## src/rtl/mem_access_ctrl_if.sv

```systemverilog
// Request/acknowledge bus between the pipeline's memory-access controller and data memory.
// Handshake: mem_req stays high with mem_we/mem_addr/mem_wdata stable until a cycle with mem_ack=1 (mem_rdata valid then).
interface mem_access_ctrl_if;
    logic        mem_req;
    logic        mem_we;
    logic [31:0] mem_addr;
    logic [31:0] mem_wdata;
    logic        mem_ack;
    logic [31:0] mem_rdata;

    modport master (
        output mem_req, mem_we, mem_addr, mem_wdata,
        input  mem_ack, mem_rdata
    );

    modport slave (
        input  mem_req, mem_we, mem_addr, mem_wdata,
        output mem_ack, mem_rdata
    );
endinterface

```

## src/rtl/mem_access_ctrl.sv

```systemverilog
// Sequences the EX/MEM data-memory access over a req/ack bus, stalling the pipeline until it completes.
// Misaligned accesses are dropped with a one-cycle flag; unanswered requests abort after TIMEOUT cycles.
module mem_access_ctrl #(
    parameter int MEMREAD_BIT  = 3,
    parameter int MEMWRITE_BIT = 2,
    parameter int TIMEOUT      = 16,
    parameter int CNT_W        = 5
) (
    input  logic                clk,
    input  logic                rst_n,
    input  logic [8:0]          i_ctrl_sig,
    input  logic [31:0]         i_address,
    input  logic [31:0]         i_write_data,
    input  logic                i_err_clr,
    mem_access_ctrl_if.master   mem,
    output logic                o_stall,
    output logic [31:0]         o_read_data,
    output logic                o_rdata_valid,
    output logic                o_misalign_err,
    output logic                o_timeout_err,
    output logic [1:0]          o_state
);

    typedef enum logic [1:0] {
        IDLE   = 2'd0,
        ACCESS = 2'd1,
        DONE   = 2'd2
    } state_t;

    state_t             r_state;
    logic               r_req;
    logic               r_we;
    logic [31:0]        r_addr;
    logic [31:0]        r_wdata;
    logic [31:0]        r_read_data;
    logic               r_rdata_valid;
    logic               r_misalign_err;
    logic               r_timeout_err;
    logic [CNT_W-1:0]   r_cnt;

    logic w_mem_read;
    logic w_mem_write;
    logic w_op;
    logic w_aligned;
    logic w_unused_ctrl;

    assign w_mem_read    = i_ctrl_sig[MEMREAD_BIT];
    assign w_mem_write   = i_ctrl_sig[MEMWRITE_BIT];
    assign w_op          = w_mem_read | w_mem_write;
    assign w_aligned     = (i_address[1:0] == 2'b00);
    assign w_unused_ctrl = &{1'b0, i_ctrl_sig};

    always_ff @(posedge clk or negedge rst_n) begin
        if (!rst_n) begin
            r_state        <= IDLE;
            r_req          <= 1'b0;
            r_we           <= 1'b0;
            r_addr         <= 32'd0;
            r_wdata        <= 32'd0;
            r_read_data    <= 32'd0;
            r_rdata_valid  <= 1'b0;
            r_misalign_err <= 1'b0;
            r_timeout_err  <= 1'b0;
            r_cnt          <= '0;
        end else begin
            r_rdata_valid  <= 1'b0;
            r_misalign_err <= 1'b0;
            // A timeout set below overrides this clear in the same cycle.
            if (i_err_clr) r_timeout_err <= 1'b0;

            case (r_state)
                IDLE: begin
                    if (w_op && w_aligned) begin
                        r_addr  <= i_address;
                        r_wdata <= i_write_data;
                        r_we    <= w_mem_write;
                        r_req   <= 1'b1;
                        r_cnt   <= '0;
                        r_state <= ACCESS;
                    end else if (w_op) begin
                        r_misalign_err <= 1'b1;
                    end
                end
                ACCESS: begin
                    if (mem.mem_ack) begin
                        if (!r_we) r_read_data <= mem.mem_rdata;
                        r_req         <= 1'b0;
                        r_rdata_valid <= 1'b1;
                        r_state       <= DONE;
                    end else if (r_cnt == CNT_W'(TIMEOUT - 1)) begin
                        r_req         <= 1'b0;
                        r_read_data   <= 32'd0;
                        r_timeout_err <= 1'b1;
                        r_rdata_valid <= 1'b1;
                        r_state       <= DONE;
                    end else begin
                        r_cnt <= r_cnt + 1'b1;
                    end
                end
                DONE: begin
                    r_state <= IDLE;
                end
                default: begin
                    r_state <= IDLE;
                    r_req   <= 1'b0;
                end
            endcase
        end
    end

    // DONE deliberately drops stall so the pipeline advances past the finished instruction.
    assign o_stall = ((r_state == IDLE) && w_op && w_aligned) || (r_state == ACCESS);

    assign mem.mem_req   = r_req;
    assign mem.mem_we    = r_we;
    assign mem.mem_addr  = r_addr;
    assign mem.mem_wdata = r_wdata;

    assign o_read_data    = r_read_data;
    assign o_rdata_valid  = r_rdata_valid;
    assign o_misalign_err = r_misalign_err;
    assign o_timeout_err  = r_timeout_err;
    assign o_state        = r_state;

endmodule

```

## src/flat_wrapper.sv

```systemverilog
// flat-port wrapper written by rule: the top's interface ports become plain ports
module mem_access_ctrl_flat 
#(
    parameter int MEMREAD_BIT  = 3,
    parameter int MEMWRITE_BIT = 2,
    parameter int TIMEOUT      = 16,
    parameter int CNT_W        = 5
)
  (clk, rst_n, i_ctrl_sig, i_address, i_write_data, i_err_clr, o_stall, o_read_data, o_rdata_valid, o_misalign_err, o_timeout_err, o_state, mem_mem_req, mem_mem_we, mem_mem_addr, mem_mem_wdata, mem_mem_ack, mem_mem_rdata);
  mem_access_ctrl_if mem_i ();
  input  logic clk;
  input  logic rst_n;
  input  logic [8:0] i_ctrl_sig;
  input  logic [31:0] i_address;
  input  logic [31:0] i_write_data;
  input  logic i_err_clr;
  output logic o_stall;
  output logic [31:0] o_read_data;
  output logic o_rdata_valid;
  output logic o_misalign_err;
  output logic o_timeout_err;
  output logic [1:0] o_state;
  output wire logic [$bits(mem_i.mem_req)-1:0] mem_mem_req;
  output wire logic [$bits(mem_i.mem_we)-1:0] mem_mem_we;
  output wire logic [$bits(mem_i.mem_addr)-1:0] mem_mem_addr;
  output wire logic [$bits(mem_i.mem_wdata)-1:0] mem_mem_wdata;
  input wire logic [$bits(mem_i.mem_ack)-1:0] mem_mem_ack;
  input wire logic [$bits(mem_i.mem_rdata)-1:0] mem_mem_rdata;
  assign mem_mem_req = mem_i.mem_req;
  assign mem_mem_we = mem_i.mem_we;
  assign mem_mem_addr = mem_i.mem_addr;
  assign mem_mem_wdata = mem_i.mem_wdata;
  assign mem_i.mem_ack = mem_mem_ack;
  assign mem_i.mem_rdata = mem_mem_rdata;
  mem_access_ctrl #(.MEMREAD_BIT(MEMREAD_BIT), .MEMWRITE_BIT(MEMWRITE_BIT), .TIMEOUT(TIMEOUT), .CNT_W(CNT_W)) u_core (.clk(clk), .rst_n(rst_n), .i_ctrl_sig(i_ctrl_sig), .i_address(i_address), .i_write_data(i_write_data), .i_err_clr(i_err_clr), .mem(mem_i), .o_stall(o_stall), .o_read_data(o_read_data), .o_rdata_valid(o_rdata_valid), .o_misalign_err(o_misalign_err), .o_timeout_err(o_timeout_err), .o_state(o_state));
endmodule
```

## config.mk

```make
export PLATFORM = ihp-sg13g2
export DESIGN_NAME = mem_access_ctrl_flat
export DESIGN_NICKNAME = d
export VERILOG_FILES = /design/src/rtl/mem_access_ctrl_if.sv /design/src/rtl/mem_access_ctrl.sv /design/src/flat_wrapper.sv
export SDC_FILE = /design/constraint.sdc
export NUM_CORES = 1
export LEC_CHECK = 0
export BUFFER_PORTS_ARGS = -buffer_cell sg13g2_buf_2
export CELL_PAD_IN_SITES_DETAIL_PLACEMENT = 1
export CELL_PAD_IN_SITES_GLOBAL_PLACEMENT = 1
export CORE_MARGIN = 20
export CORE_UTILIZATION = 42
export CTS_CLUSTER_DIAMETER = 120
export CTS_CLUSTER_SIZE = 5
export DETAILED_ROUTE_END_ITERATION = 10
export PLACE_DENSITY_LB_ADDON = 0.12
export SLEW_MARGIN = 20
export SYNTH_ARGS = -nofsm -noshare
export SYNTH_HDL_FRONTEND = slang
export SYNTH_SLANG_ARGS = --single-unit
```

## constraint.sdc

```tcl
create_clock -name clk -period 2 [get_ports clk]
set_clock_uncertainty 0.05 [all_clocks]
set_input_delay 0.4 -clock clk [delete_from_list [all_inputs] [get_ports clk]]
set_output_delay 0.4 -clock clk [all_outputs]
set_load 0.005 [all_outputs]
```

=== After elaboration in Yosys (flattened, before gate mapping) ===
Cells that the tools add are included.

* Output and inout port bits: 104
* Input bits: 109
* Register bits after elaboration: 108
* Word-level logic and storage cells: 59

* Equal/unequal tests: 8
* Mux-type cells: 25
* Add/sub/neg operators: 1
* Bitwise gates (word level): 2
* Reduce and logical (&&, ||, !) cells: 13

{| class="wikitable"
|+ Operator list
! cell !! number
|-
| two-way mux 32 bit || 3
|-
| two-way mux 5 bit || 3
|-
| two-way mux 1 bit || 13
|-
| case mux 5 bit (2 select lines) || 1
|-
| two-way mux 2 bit || 3
|-
| inequality test 2 bit (second input constant) || 3
|-
| AND reduction 3 bit || 2
|-
| adder 5 x 1 -> 5 bit (second input constant) || 1
|-
| equality test 5 x 4 -> 1 bit (second input constant) || 1
|-
| logical NOT 2 bit || 2
|-
| case mux 2 bit (2 select lines) || 1
|-
| AND reduction 2 bit || 2
|-
| AND reduction 4 bit || 1
|-
| nonzero test 2 bit || 2
|-
| logical AND 1 bit || 3
|-
| inequality test 3 x 2 -> 1 bit (second input constant) || 1
|-
| case mux 1 bit (3 select lines) || 1
|-
| equality test 2 x 1 -> 1 bit (second input constant) || 1
|-
| equality test 2 bit (second input constant) || 1
|-
| inequality test 2 x 1 -> 1 bit (second input constant) || 1
|-
| logical OR 1 bit || 1
|-
| NOT 1 bit || 1
|-
| bitwise OR 1 bit || 1
|}

=== Depth between registers and ports, before layout ===
Gate-level depths: netlist (run 1).

* Word-level depth: 4
* Gate-level depth with buffers: 6
* Gate-level depth less buffers: 4

=== Worst setup path after synthesis (run 1) ===
Ideal clock, no wire load.

* Path kind: input port to output port
* Start: input i_ctrl_sig[3]
* End: output o_stall
* Setup slack: 0.704 ns
* Data required time: 1.550 ns
* Arrival: 0.846 ns
* Stages: 5
* Cell sequence: or2_1 > nand3_1 > buf_2 > buf_2 > nand2_1

* Longest elaborated chain between the ends: 4

{| class="wikitable"
|+ RTL lines
! what !! RTL line !! RTL
|-
| start: declaration || flat_wrapper.sv:13 || <nowiki>input logic [8:0] i_ctrl_sig;</nowiki>
|-
| bitwise OR 1 bit || mem_access_ctrl.sv:49 || <nowiki>assign w_op = w_mem_read | w_mem_write;</nowiki>
|-
| logical AND 1 bit (2 in a row) || mem_access_ctrl.sv:112 || <nowiki>assign o_stall = ((r_state == IDLE) && w_op && w_aligned) || (r_state == ACCESS);</nowiki>
|-
| logical OR 1 bit || mem_access_ctrl.sv:112 ||
|-
| end: declaration || flat_wrapper.sv:17 || <nowiki>output logic o_stall;</nowiki>
|}

Every way passes these cells.

=== Final worst setup path (run 1) ===
* Start: register u_core.r_state[0], in the netlist u_core.o_state[0]
* End: register u_core.r_read_data[14], in the netlist u_core.o_read_data[14]

* Longest elaborated chain between the ends: 2

{| class="wikitable"
|+ RTL lines
! what !! RTL line !! RTL
|-
| start: declaration || mem_access_ctrl.sv:30 || <nowiki>state_t r_state;</nowiki>
|-
| start signal: assignment || mem_access_ctrl.sv:55 || <nowiki>r_state <= IDLE;</nowiki>
|-
| start signal: assignment || mem_access_ctrl.sv:79 || <nowiki>r_state <= ACCESS;</nowiki>
|-
| start signal: assignment || mem_access_ctrl.sv:89 || <nowiki>r_state <= DONE;</nowiki>
|-
| equality test 2 x 1 -> 1 bit || mem_access_ctrl.sv:71 || <nowiki>case (r_state)</nowiki>
|-
| AND reduction 3 bit (no line) || -- ||
|-
| end signal: assignment || mem_access_ctrl.sv:86 || <nowiki>if (!r_we) r_read_data <= mem.mem_rdata;</nowiki>
|-
| end: declaration || mem_access_ctrl.sv:35 || <nowiki>logic [31:0] r_read_data;</nowiki>
|}

Every way passes these cells.
A chain may end at the register's enable or synchronous reset.

==> reports/qor.csv, run 1 <==
stage,metric,value,unit
status,status,"complete, but fails checks",
status,failing checks,fanout limit,
worst_hold_path,Worst Hold Path EP,u_core.mem.mem_addr[0],
detailed_routing,final WL,20100,um
floorplanning,I/O pin total,213,
detailed_routing,1st-iter DRT viols,129,
pwr,static leakage,533,nW
setup_path,worst reg2reg path depth,7,
setup_path,RR Endpoint,u_core.o_read_data[14],
final_layout,layout cell share with drive strength beyond 1,0.363,
floorplanning,Die Span Y,182,um
cts,Root Buffer,buf_8,
worst_hold_path,critical hold path startpoint,u_core.mem.mem_addr[0],
final_layout,final non-filler cell total,630,
detailed_routing,Detailed Routing Iterations Pass 1,4,
pwr,sequential fraction of design power,0.561,
cts,clock sinks,108,
worst_hold_path,worst hold path depth,1,
floorplanning,full die area,33200,um^2
setup_path,R2R setup slack,540,ps
sta,Peak Freq,683,MHz
logic_synthesis,"count leader, synth",dfrbpq_1,
final_layout,final net count,737,
pwr,peak supply drop,5.42,mV
setup_path,crit path DAT,1590,ps
logic_synthesis,syn nets,483,
sta,max-fanout violation count,1,
sta,Final min period,1460,ps
sta,pins over their slew limit,0,
setup_path,Crit Path Category,reg -> reg,
logic_synthesis,Mapped Cells,374,
place,dpl hpwl,16600,um
place,gpl congestion,0.590,
final_layout,multi-input combinational cell area,2870,um^2
global_route,antenna violations before repair,0,
detailed_routing,Final ANT Viol Nets,0,
setup_path,beginning of the worst register-to-register path,u_core.o_state[0],
setup_path,Required @ worst endpoint,2130,ps
global_route,gr ovfl total,0,
sta,Slew headroom,0.871,
floorplanning,Starting Density,0.441,
setup_path,type of origin of the critical path,flip-flop,
logic_synthesis,Area contributors post-synth,"dfrbpq_1, mux2_1, nor2b_1",
cts,later-pin clock latency in the skew report,290,ps
cts,CTS Buf Count,17,
pwr,Clock Power Share,0.245,
setup_path,Setup crit end kind,flip-flop,
final_layout,Seq. cell area,5290,um^2
cts,H-tree depth,4,
logic_synthesis,"Cell Area, Synth",8500,um^2
floorplanning,Tap Count,0,
cts,clk slew on worst S/H paths,30,ps
global_route,first-pass GRT wire length,30100,um
logic_synthesis,Syn Area/Cell,22.7,um^2
detailed_routing,Metal4 wire length,55,um
detailed_routing,via count,3558,
global_route,total track usage,0.0808,
detailed_routing,Metal3 WL,8480,um
flow_run,Max Cap Viol,0,
final_layout,fin util,0.585,
sta,final setup vio count,0,
floorplanning,Die Wd,182,um
logic_synthesis,"area leader, netlist",dfrbpq_1,
final_layout,Layout Area Growth over Synthesis,32.6,%
place,area of placed instances,10500,um^2
pwr,Comb pwr share,0.195,
logic_synthesis,Syn. warnings,1,
setup_path,Crit Path Max Fanout,8,
global_route,largest net degree at the start of global routing,17,
logic_synthesis,most frequent cells after synthesis,"dfrbpq_1, nor2b_1, mux2_1",
sta,Slew @ Worst Pin,324,ps
detailed_routing,wire per inst,31.9,um
sta,RSZ-0062 raised after global routing,no,
floorplanning,Site Rows,36,
place,Placed Cells,609,
cts,# resized after CTS,0,
place,IO buf count,205,
pwr,switching part of the total power,0.202,
final_layout,Final Cell Area,11300,um^2
detailed_routing,via-per-instance ratio,5.65,
pwr,Pint,5.87,mW
cts,setup bufs post-CTS,0,
final_layout,fillers,1187,
logic_synthesis,"Seq/Total Area, Yosys",0.623,
pwr,PD cells,653,nW/um^2
cts,CTS tree,done,
logic_synthesis,Synth cell types,24,
cts,Clock Tree Buf Depth,2,
worst_hold_path,Hold Crit Class,reg -> reg,
global_route,vias in the first global route,4025,
detailed_routing,wl on Metal2,11600,um
logic_synthesis,synthesized flop and latch total,108,
final_layout,diode count,0,
detailed_routing,drt drc,0,
logic_synthesis,Post-synth top flop,dfrbpq_1,
floorplanning,Core Area,19300,um^2
sta,Fin. Hold Viols,0,
pwr,sw power,1.48,mW
sta,Setup TNS,0,ps
sta,fin crit share,0.732,
cts,Post-CTS Hold Buffers,0,
logic_synthesis,Synth top area share,0.623,
-- placed cells by master (no fill, tap or decap) --
cell type	instances
a22oi_1	35
and2_1	3
a21o_1	36
nor2b_2	1
inv_1	11
nor2_2	1
nor4_1	1
mux2_1	63
a21oi_1	1
buf_16	16
buf_8	2
buf_1	52
dfrbpq_1	108
nand2_1	3
o21ai_1	6
nand2b_1	2
nor2_1	6
a221oi_1	1
and3_1	1
nor2b_1	67
buf_2	209
or2_1	2
nand3_1	2
nand4_1	1
-- per-stage QoR --
step	setup slack [ps]	total power, mW	hold WS [ps]
2_1_floorplan	704	4.74	213
3_3_place_gp	469	5.55	215
3_5_place_dp	445	5.62	227
4_1_cts	535	7.43	222
5_1_grt	414	7.67	220
6_report	535	7.35	234
-- cell families (layout without fill, tap and decap cells) --
family / after synthesis / after routing / synth area share
multiplexers: 63 / 63 / 0.135
buffers and inverters: 34 / 290 / 0.0393
AO/OA/AOI/OAI: 79 / 79 / 0.108
flip-flops: 108 / 108 / 0.623
AND/OR/NAND/NOR: 90 / 90 / 0.0957
-- state kept, by name, indices dropped and copies added (netlist names), 2 cells and up --
signal and count:
u_core.mem.mem_wdata 32, u_core.o_read_data 32, u_core.o_state 2, u_core.r_cnt 5, u_core.mem.mem_addr 32
-- final cells by class --
class | count | share of cell area
Sequential cell | 108 | 0.469
Multi-Input combinational cell | 232 | 0.255
Timing Repair Buffer | 262 | 0.204
Clock buffer | 17 | 0.0665
Inverter | 7 | 0.00338
Clock inverter | 4 | 0.00193
-- worst max-delay path, stage by stage (launching register included) --
cell and delay [ps]:
dfrbpq_1 230, nor2b_2 230, buf_1 190, buf_1 170, buf_1 210, a22oi_1 100
nor2b_1 70, a21o_1 80
-- how the worst max path moves through the flow --
| stage | to | startpoint | cells after the start |
|---|---|---|---|
| 3_3_place_gp | u_core.mem.mem_addr[25] | i_address[1] | 7 |
| 6_report | u_core.o_read_data[14] | u_core.o_state[0] | 7 |
| 4_1_cts | u_core.o_read_data[2] | u_core.r_cnt[1] | 6 |
| 2_1_floorplan | o_stall | i_ctrl_sig[3] | 5 |
| 5_1_grt | u_core.o_read_data[14] | u_core.o_state[0] | 7 |
| 3_5_place_dp | u_core.mem.mem_addr[13] | i_address[1] | 7 |
-- routing by layer --
| layer | share of wire | up-vias | track usage |
|---|---|---|---|
| Metal2 | 0.58 | 1637 | 0.213 |
| Metal1 | - | 1904 | - |
| Metal4 | 0.0027 | 0 | 0 |
| Metal5 | 0 | - | 0 |
| Metal3 | 0.42 | 17 | 0.121 |
-- power by group through the flow --
| stage | registers (mW) | logic (mW) | clock network (mW) |
|---|---|---|---|
| 5_1_grt | 4.19 | 1.58 | 1.90 |
| 2_1_floorplan | 4.09 | 0.655 | 0 |
| 4_1_cts | 4.14 | 1.47 | 1.83 |
| 6_report | 4.12 | 1.43 | 1.80 |
| 3_3_place_gp | 4.13 | 1.42 | 0 |
| 3_5_place_dp | 4.15 | 1.47 | 0 |
Power figures use the tool's default switching activity.
==> run 2: changes to the inputs <==
--- a/config.mk
+++ b/config.mk
@@ -9,7 +9,7 @@
 export CELL_PAD_IN_SITES_DETAIL_PLACEMENT = 1
 export CELL_PAD_IN_SITES_GLOBAL_PLACEMENT = 1
 export CORE_MARGIN = 20
-export CORE_UTILIZATION = 42
+export CORE_UTILIZATION = 39
 export CTS_CLUSTER_DIAMETER = 120
 export CTS_CLUSTER_SIZE = 5
 export DETAILED_ROUTE_END_ITERATION = 10
==> constraint.sdc (replaced) <==
create_clock -name clk -period 1.4 [get_ports clk]
set_clock_uncertainty 0.05 [all_clocks]
set_input_delay 0.28 -clock clk [delete_from_list [all_inputs] [get_ports clk]]
set_output_delay 0.28 -clock clk [all_outputs]
set_load 0.005 [all_outputs]
==> run 2 against run 1 <==
Against the previous run: the run still ends with fanout limit unresolved; hold slack got worse by 100 ps; die area increased by 6.0%; highest routed layer unchanged; register-to-register slack got worse by 350 ps; worst setup slack got worse by 450 ps; total power increased by 43%; sequential share of layout area decreased by 0.60 points; first-iteration DRC count increased by 5.4%; non-clock buffer count increased by 9; largest power group unchanged; clock-buffer cell count unchanged; critical path depth decreased by 2; sequential power increased by 43%; wire length increased by 0.36%.
==> reports/qor.csv, run 2 (same netlist as run 1, synthesis figures left out) <==
stage,metric,value,unit
final_layout,Seq. cell area,5290,um^2
final_layout,Layout Area Growth over Synthesis,34.4,%
setup_path,crit path DAT,990,ps
setup_path,end of the critical path,o_stall,
setup_path,Required @ worst endpoint,1070,ps
sta,Slew headroom,0.900,
sta,hold_ws,130,ps
cts,Post-CTS Hold Buffers,0,
setup_path,worst reg2reg path depth,6,
detailed_routing,Detailed Routing Iterations Pass 1,4,
worst_hold_path,Hold Crit Class,in -> reg,
floorplanning,Core Area,21200,um^2
setup_path,R2R setup slack,190,ps
final_layout,final net count,746,
floorplanning,Die Wd,188,um
detailed_routing,Metal3 WL,8780,um
global_route,vias in the first global route,4102,
global_route,gr ovfl total,0,
global_route,total track usage,0.0764,
setup_path,Crit Path Max Fanout,8,
detailed_routing,via-per-instance ratio,5.67,
place,pre-CTS setup slack,50.9,ps
pwr,PD cells,924,nW/um^2
place,gpl congestion,0.569,
pwr,peak supply drop,8.89,mV
cts,Clock Tree Buf Depth,2,
detailed_routing,via count,3621,
floorplanning,I/O pin total,213,
detailed_routing,wire per inst,31.6,um
final_layout,multi-input combinational cell area,2870,um^2
setup_path,worst setup path startpoint,u_core.o_state[1],
setup_path,RR Endpoint,u_core.mem.mem_wdata[26],
place,dpl hpwl,16700,um
global_route,antenna violations before repair,0,
sta,max-fanout violation count,1,
sta,Fin. Hold Viols,0,
final_layout,Final Cell Area,11400,um^2
final_layout,"commonest non-fill, non-tap cells in the layout","buf_2, dfrbpq_1, nor2b_1",
setup_path,Crit Path Category,reg -> out,
cts,CTS tree,done,
detailed_routing,Final ANT Viol Nets,0,
cts,CTS Buf Count,17,
floorplanning,Die Span Y,188,um
place,area of placed instances,10600,um^2
cts,Root Buffer,buf_8,
cts,clk slew on worst S/H paths,30,ps
floorplanning,full die area,35200,um^2
global_route,largest net degree at the start of global routing,17,
final_layout,fillers,1337,
status,status,"complete, but fails checks",
sta,pins over their slew limit,0,
detailed_routing,final WL,20200,um
place,Placed Cells,615,
status,failing checks,fanout limit,
cts,later-pin clock latency in the skew report,290,ps
detailed_routing,Top Layer Used,Metal4,
global_route,first-pass GRT wire length,30400,um
sta,"Worst Setup Slack, final",83.7,ps
detailed_routing,1st-iter DRT viols,136,
pwr,overall power,10.6,mW
place,IO buf count,205,
floorplanning,Tap Count,0,
floorplanning,Site Rows,38,
pwr,static leakage,644,nW
final_layout,"commonest non-fill, non-tap cell in the layout",buf_2,
sta,final setup vio count,0,
final_layout,layout cell share with drive strength beyond 1,0.376,
setup_path,Setup crit end kind,output pin,
sta,fin crit share,0.940,
cts,H-tree depth,4,
setup_path,type of origin of the critical path,flip-flop,
detailed_routing,wl on Metal2,11200,um
detailed_routing,drt drc,0,
sta,Final min period,1320,ps
sta,Peak Freq,760,MHz
final_layout,diode count,0,
sta,Slew @ Worst Pin,251,ps
detailed_routing,Metal4 wire length,198,um
cts,clock sinks,108,
setup_path,beginning of the worst register-to-register path,u_core.o_state[1],
floorplanning,Starting Density,0.401,
flow_run,Max Cap Viol,0,
final_layout,final non-filler cell total,639,
run 2: layout make-up:
cell class / count / area share
flip-flops and latches: 108 / 0.463
multi-input cells: 232 / 0.251
repair buffers: 271 / 0.214
clock buffers: 17 / 0.0656
inverters: 7 / 0.00334
clock inverters: 4 / 0.00191
run 2: how the worst min path moves through the flow:
stage	cells after the start	slack, ps	to	startpoint
finish	2	130	u_core.mem.mem_addr[22]	i_address[22]
global route	2	100	u_core.mem.mem_addr[8]	i_address[8]
CTS	2	110	u_core.mem.mem_addr[4]	i_address[4]
detailed placement	1	220	u_core.mem.mem_addr[1]	u_core.mem.mem_addr[1]
global placement	1	220	u_core.mem.mem_addr[0]	u_core.mem.mem_addr[0]
floorplan	1	210	u_core.mem.mem_addr[0]	u_core.mem.mem_addr[0]
run 2: worst max-delay path, cell delays in order, from the launching register on:
cell and delay, ps:
dfrbpq_2 210, nor2_1 80, nand3_1 150, buf_8 130, nand2_1 40, buf_2 80
run 2: timing repair:
action                     4_1_cts  5_1_grt
setup endpoints to repair        0       22
resized for setup                0        3
setup buffers                    0        3
run 2: power breakdown:
part,internal (mW),switching [mW]
logic,1.25,0.837
clock network,1.72,0.857
registers,5.46,0.431
total,8.43,2.13
run 2: layer usage:
layer / global-route usage / up-vias
Metal1: - / 1923
Metal2: 0.194 / 1672
Metal3: 0.119 / 26
Metal4: 0.00101 / 0
Metal5: 0 / -
run 2: per-stage QoR:
| stage | setup TNS [ps] | util |
|---|---|---|
| 3_3_place_gp | 0 | 0.501 |
| 3_5_place_dp | 0 | 0.501 |
| 5_1_grt | -0.748 | 0.540 |
| 4_1_cts | 0 | 0.538 |
| 2_1_floorplan | 0 | - |
| 6_report | 0 | 0.540 |
==> run 3: changes to the inputs <==
--- a/config.mk
+++ b/config.mk
@@ -5,7 +5,7 @@
 export SDC_FILE = /design/constraint.sdc
 export NUM_CORES = 1
 export LEC_CHECK = 0
-export BUFFER_PORTS_ARGS = -buffer_cell sg13g2_buf_2
+export BUFFER_PORTS_ARGS = -buffer_cell sg13g2_buf_4
 export CELL_PAD_IN_SITES_DETAIL_PLACEMENT = 1
 export CELL_PAD_IN_SITES_GLOBAL_PLACEMENT = 1
 export CORE_MARGIN = 20
==> run 3 against run 2 <==
Against the previous run: the flow still finishes with violations (fanout limit); non-clock buffer count up 3; maximum frequency about the same; sequential share of layout area down 4.1 points; total power up 5.0%; combinational power up 23%; highest routed layer unchanged; critical path type is now reg -> reg.
==> reports/qor.csv, run 3 (same netlist as run 1, synthesis figures left out) <==
stage,metric,value,unit
cts,Root Buffer,buf_8,
setup_path,type of origin of the critical path,flip-flop,
setup_path,crit path DAT,1440,ps
sta,Slew @ Worst Pin,238,ps
cts,clock sinks,108,
global_route,antenna violations before repair,0,
sta,Final min period,1320,ps
sta,Peak Freq,760,MHz
detailed_routing,Metal3 WL,8750,um
floorplanning,Starting Density,0.401,
cts,Post-CTS Hold Buffers,0,
place,gpl congestion,0.569,
sta,Slew headroom,0.905,
floorplanning,Die Wd,188,um
final_layout,Layout Area Growth over Synthesis,47.6,%
pwr,PD cells,884,nW/um^2
status,failing checks,fanout limit,
final_layout,"commonest non-fill, non-tap cell in the layout",buf_4,
final_layout,layout cell share with drive strength beyond 1,0.382,
place,IO buf count,205,
cts,later-pin clock latency in the skew report,300,ps
flow_run,Max Cap Viol,0,
global_route,first-pass GRT wire length,31700,um
floorplanning,Tap Count,0,
global_route,gr ovfl total,0,
global_route,total track usage,0.0811,
cts,H-tree depth,4,
final_layout,"commonest non-fill, non-tap cells in the layout","buf_4, dfrbpq_1, nor2b_1",
detailed_routing,via count,3629,
worst_hold_path,Hold Crit Class,in -> reg,
global_route,vias in the first global route,4020,
final_layout,final non-filler cell total,642,
sta,final setup vio count,0,
place,area of placed instances,11700,um^2
setup_path,Required @ worst endpoint,1530,ps
sta,pins over their slew limit,0,
detailed_routing,via-per-instance ratio,5.65,
floorplanning,Die Span Y,188,um
cts,clk slew on worst S/H paths,30,ps
cts,Clock Tree Buf Depth,2,
global_route,largest net degree at the start of global routing,17,
final_layout,fin util,0.593,
floorplanning,Site Rows,38,
setup_path,Crit Path Category,reg -> reg,
cts,CTS Buf Count,17,
floorplanning,I/O pin total,213,
setup_path,Crit Path Max Fanout,8,
final_layout,Final Cell Area,12500,um^2
sta,max-fanout violation count,1,
detailed_routing,drt drc,0,
detailed_routing,Metal4 wire length,140,um
detailed_routing,final WL,21200,um
setup_path,Setup crit end kind,flip-flop,
pwr,static leakage,606,nW
detailed_routing,1st-iter DRT viols,161,
pwr,overall power,11.1,mW
final_layout,fillers,1238,
detailed_routing,Detailed Routing Iterations Pass 1,4,
floorplanning,full die area,35200,um^2
detailed_routing,wl on Metal2,12300,um
detailed_routing,Final ANT Viol Nets,0,
sta,"Worst Setup Slack, final",83.8,ps
pwr,peak supply drop,18.4,mV
final_layout,final net count,749,
detailed_routing,wire per inst,33.1,um
cts,CTS tree,done,
final_layout,diode count,0,
sta,RSZ-0062 raised after global routing,no,
floorplanning,Core Area,21200,um^2
place,dpl hpwl,17600,um
worst_hold_path,worst hold path depth,3,
place,Placed Cells,614,
status,status,"complete, but fails checks",
setup_path,worst reg2reg path depth,7,
sta,Fin. Hold Viols,0,
sta,fin crit share,0.940,
place,pre-CTS setup slack,-81.7,ps
-- run 3: cell type report --
class / count / area [um^2] / share of cell area
clock inverter: 4 / 21.8 / 0.00174
clock buffer: 17 / 749 / 0.0597
sequential: 108 / 5290 / 0.422
multi-input combinational: 232 / 2880 / 0.229
inverter: 7 / 38.1 / 0.00304
timing repair buffer: 274 / 3560 / 0.284
-- run 3: stage by stage --
step           setup TNS [ps]  hold slack [ps]
3_3_place_gp                0              219
5_1_grt                     0             88.4
6_report                    0              122
3_5_place_dp             -602              218
4_1_cts                     0              104
2_1_floorplan               0              213
-- run 3: final timing paths --
kind | from | endpoint | slack [ps]
min in group asynchronous | rst_n | u_core.mem.mem_wdata[13] | 290
max in group asynchronous | rst_n | u_core.o_read_data[15] | 680
hold reg to reg | u_core.mem.mem_addr[1] | u_core.mem.mem_addr[1] | 230
setup / recovery | u_core.o_state[0] | u_core.mem.mem_wdata[2] | 80
hold / removal | i_ctrl_sig[2] | u_core.o_misalign_err | 120
setup reg to reg | u_core.o_state[0] | u_core.mem.mem_wdata[2] | 80
-- run 3: per-layer routing --
metal   vias up  share of wire  GRT usage
Metal5        -              0          0
Metal4        0         0.0066          0
Metal3       24           0.41      0.119
Metal2     1671           0.58      0.217
Metal1     1934              -          -
-- run 3: where the power goes --
group / switching, mW / internal (mW)
Clock: 0.851 / 1.72
Sequential: 0.476 / 5.46
Combinational: 0.872 / 1.70
-- run 3: repair_timing --
item,CTS,global route
setup buffers,0,7
endpoints found under the setup margin,1,13
pin swaps,1,1
gates resized for setup,1,2
-- run 3: worst max-delay path, stage by stage (launching register included) --
cell	delay (ps)
dfrbpq_2	210
nor2_2	70
nand3_1	150
buf_8	120
buf_1	120
buf_8	110
buf_1	170
mux2_1	180
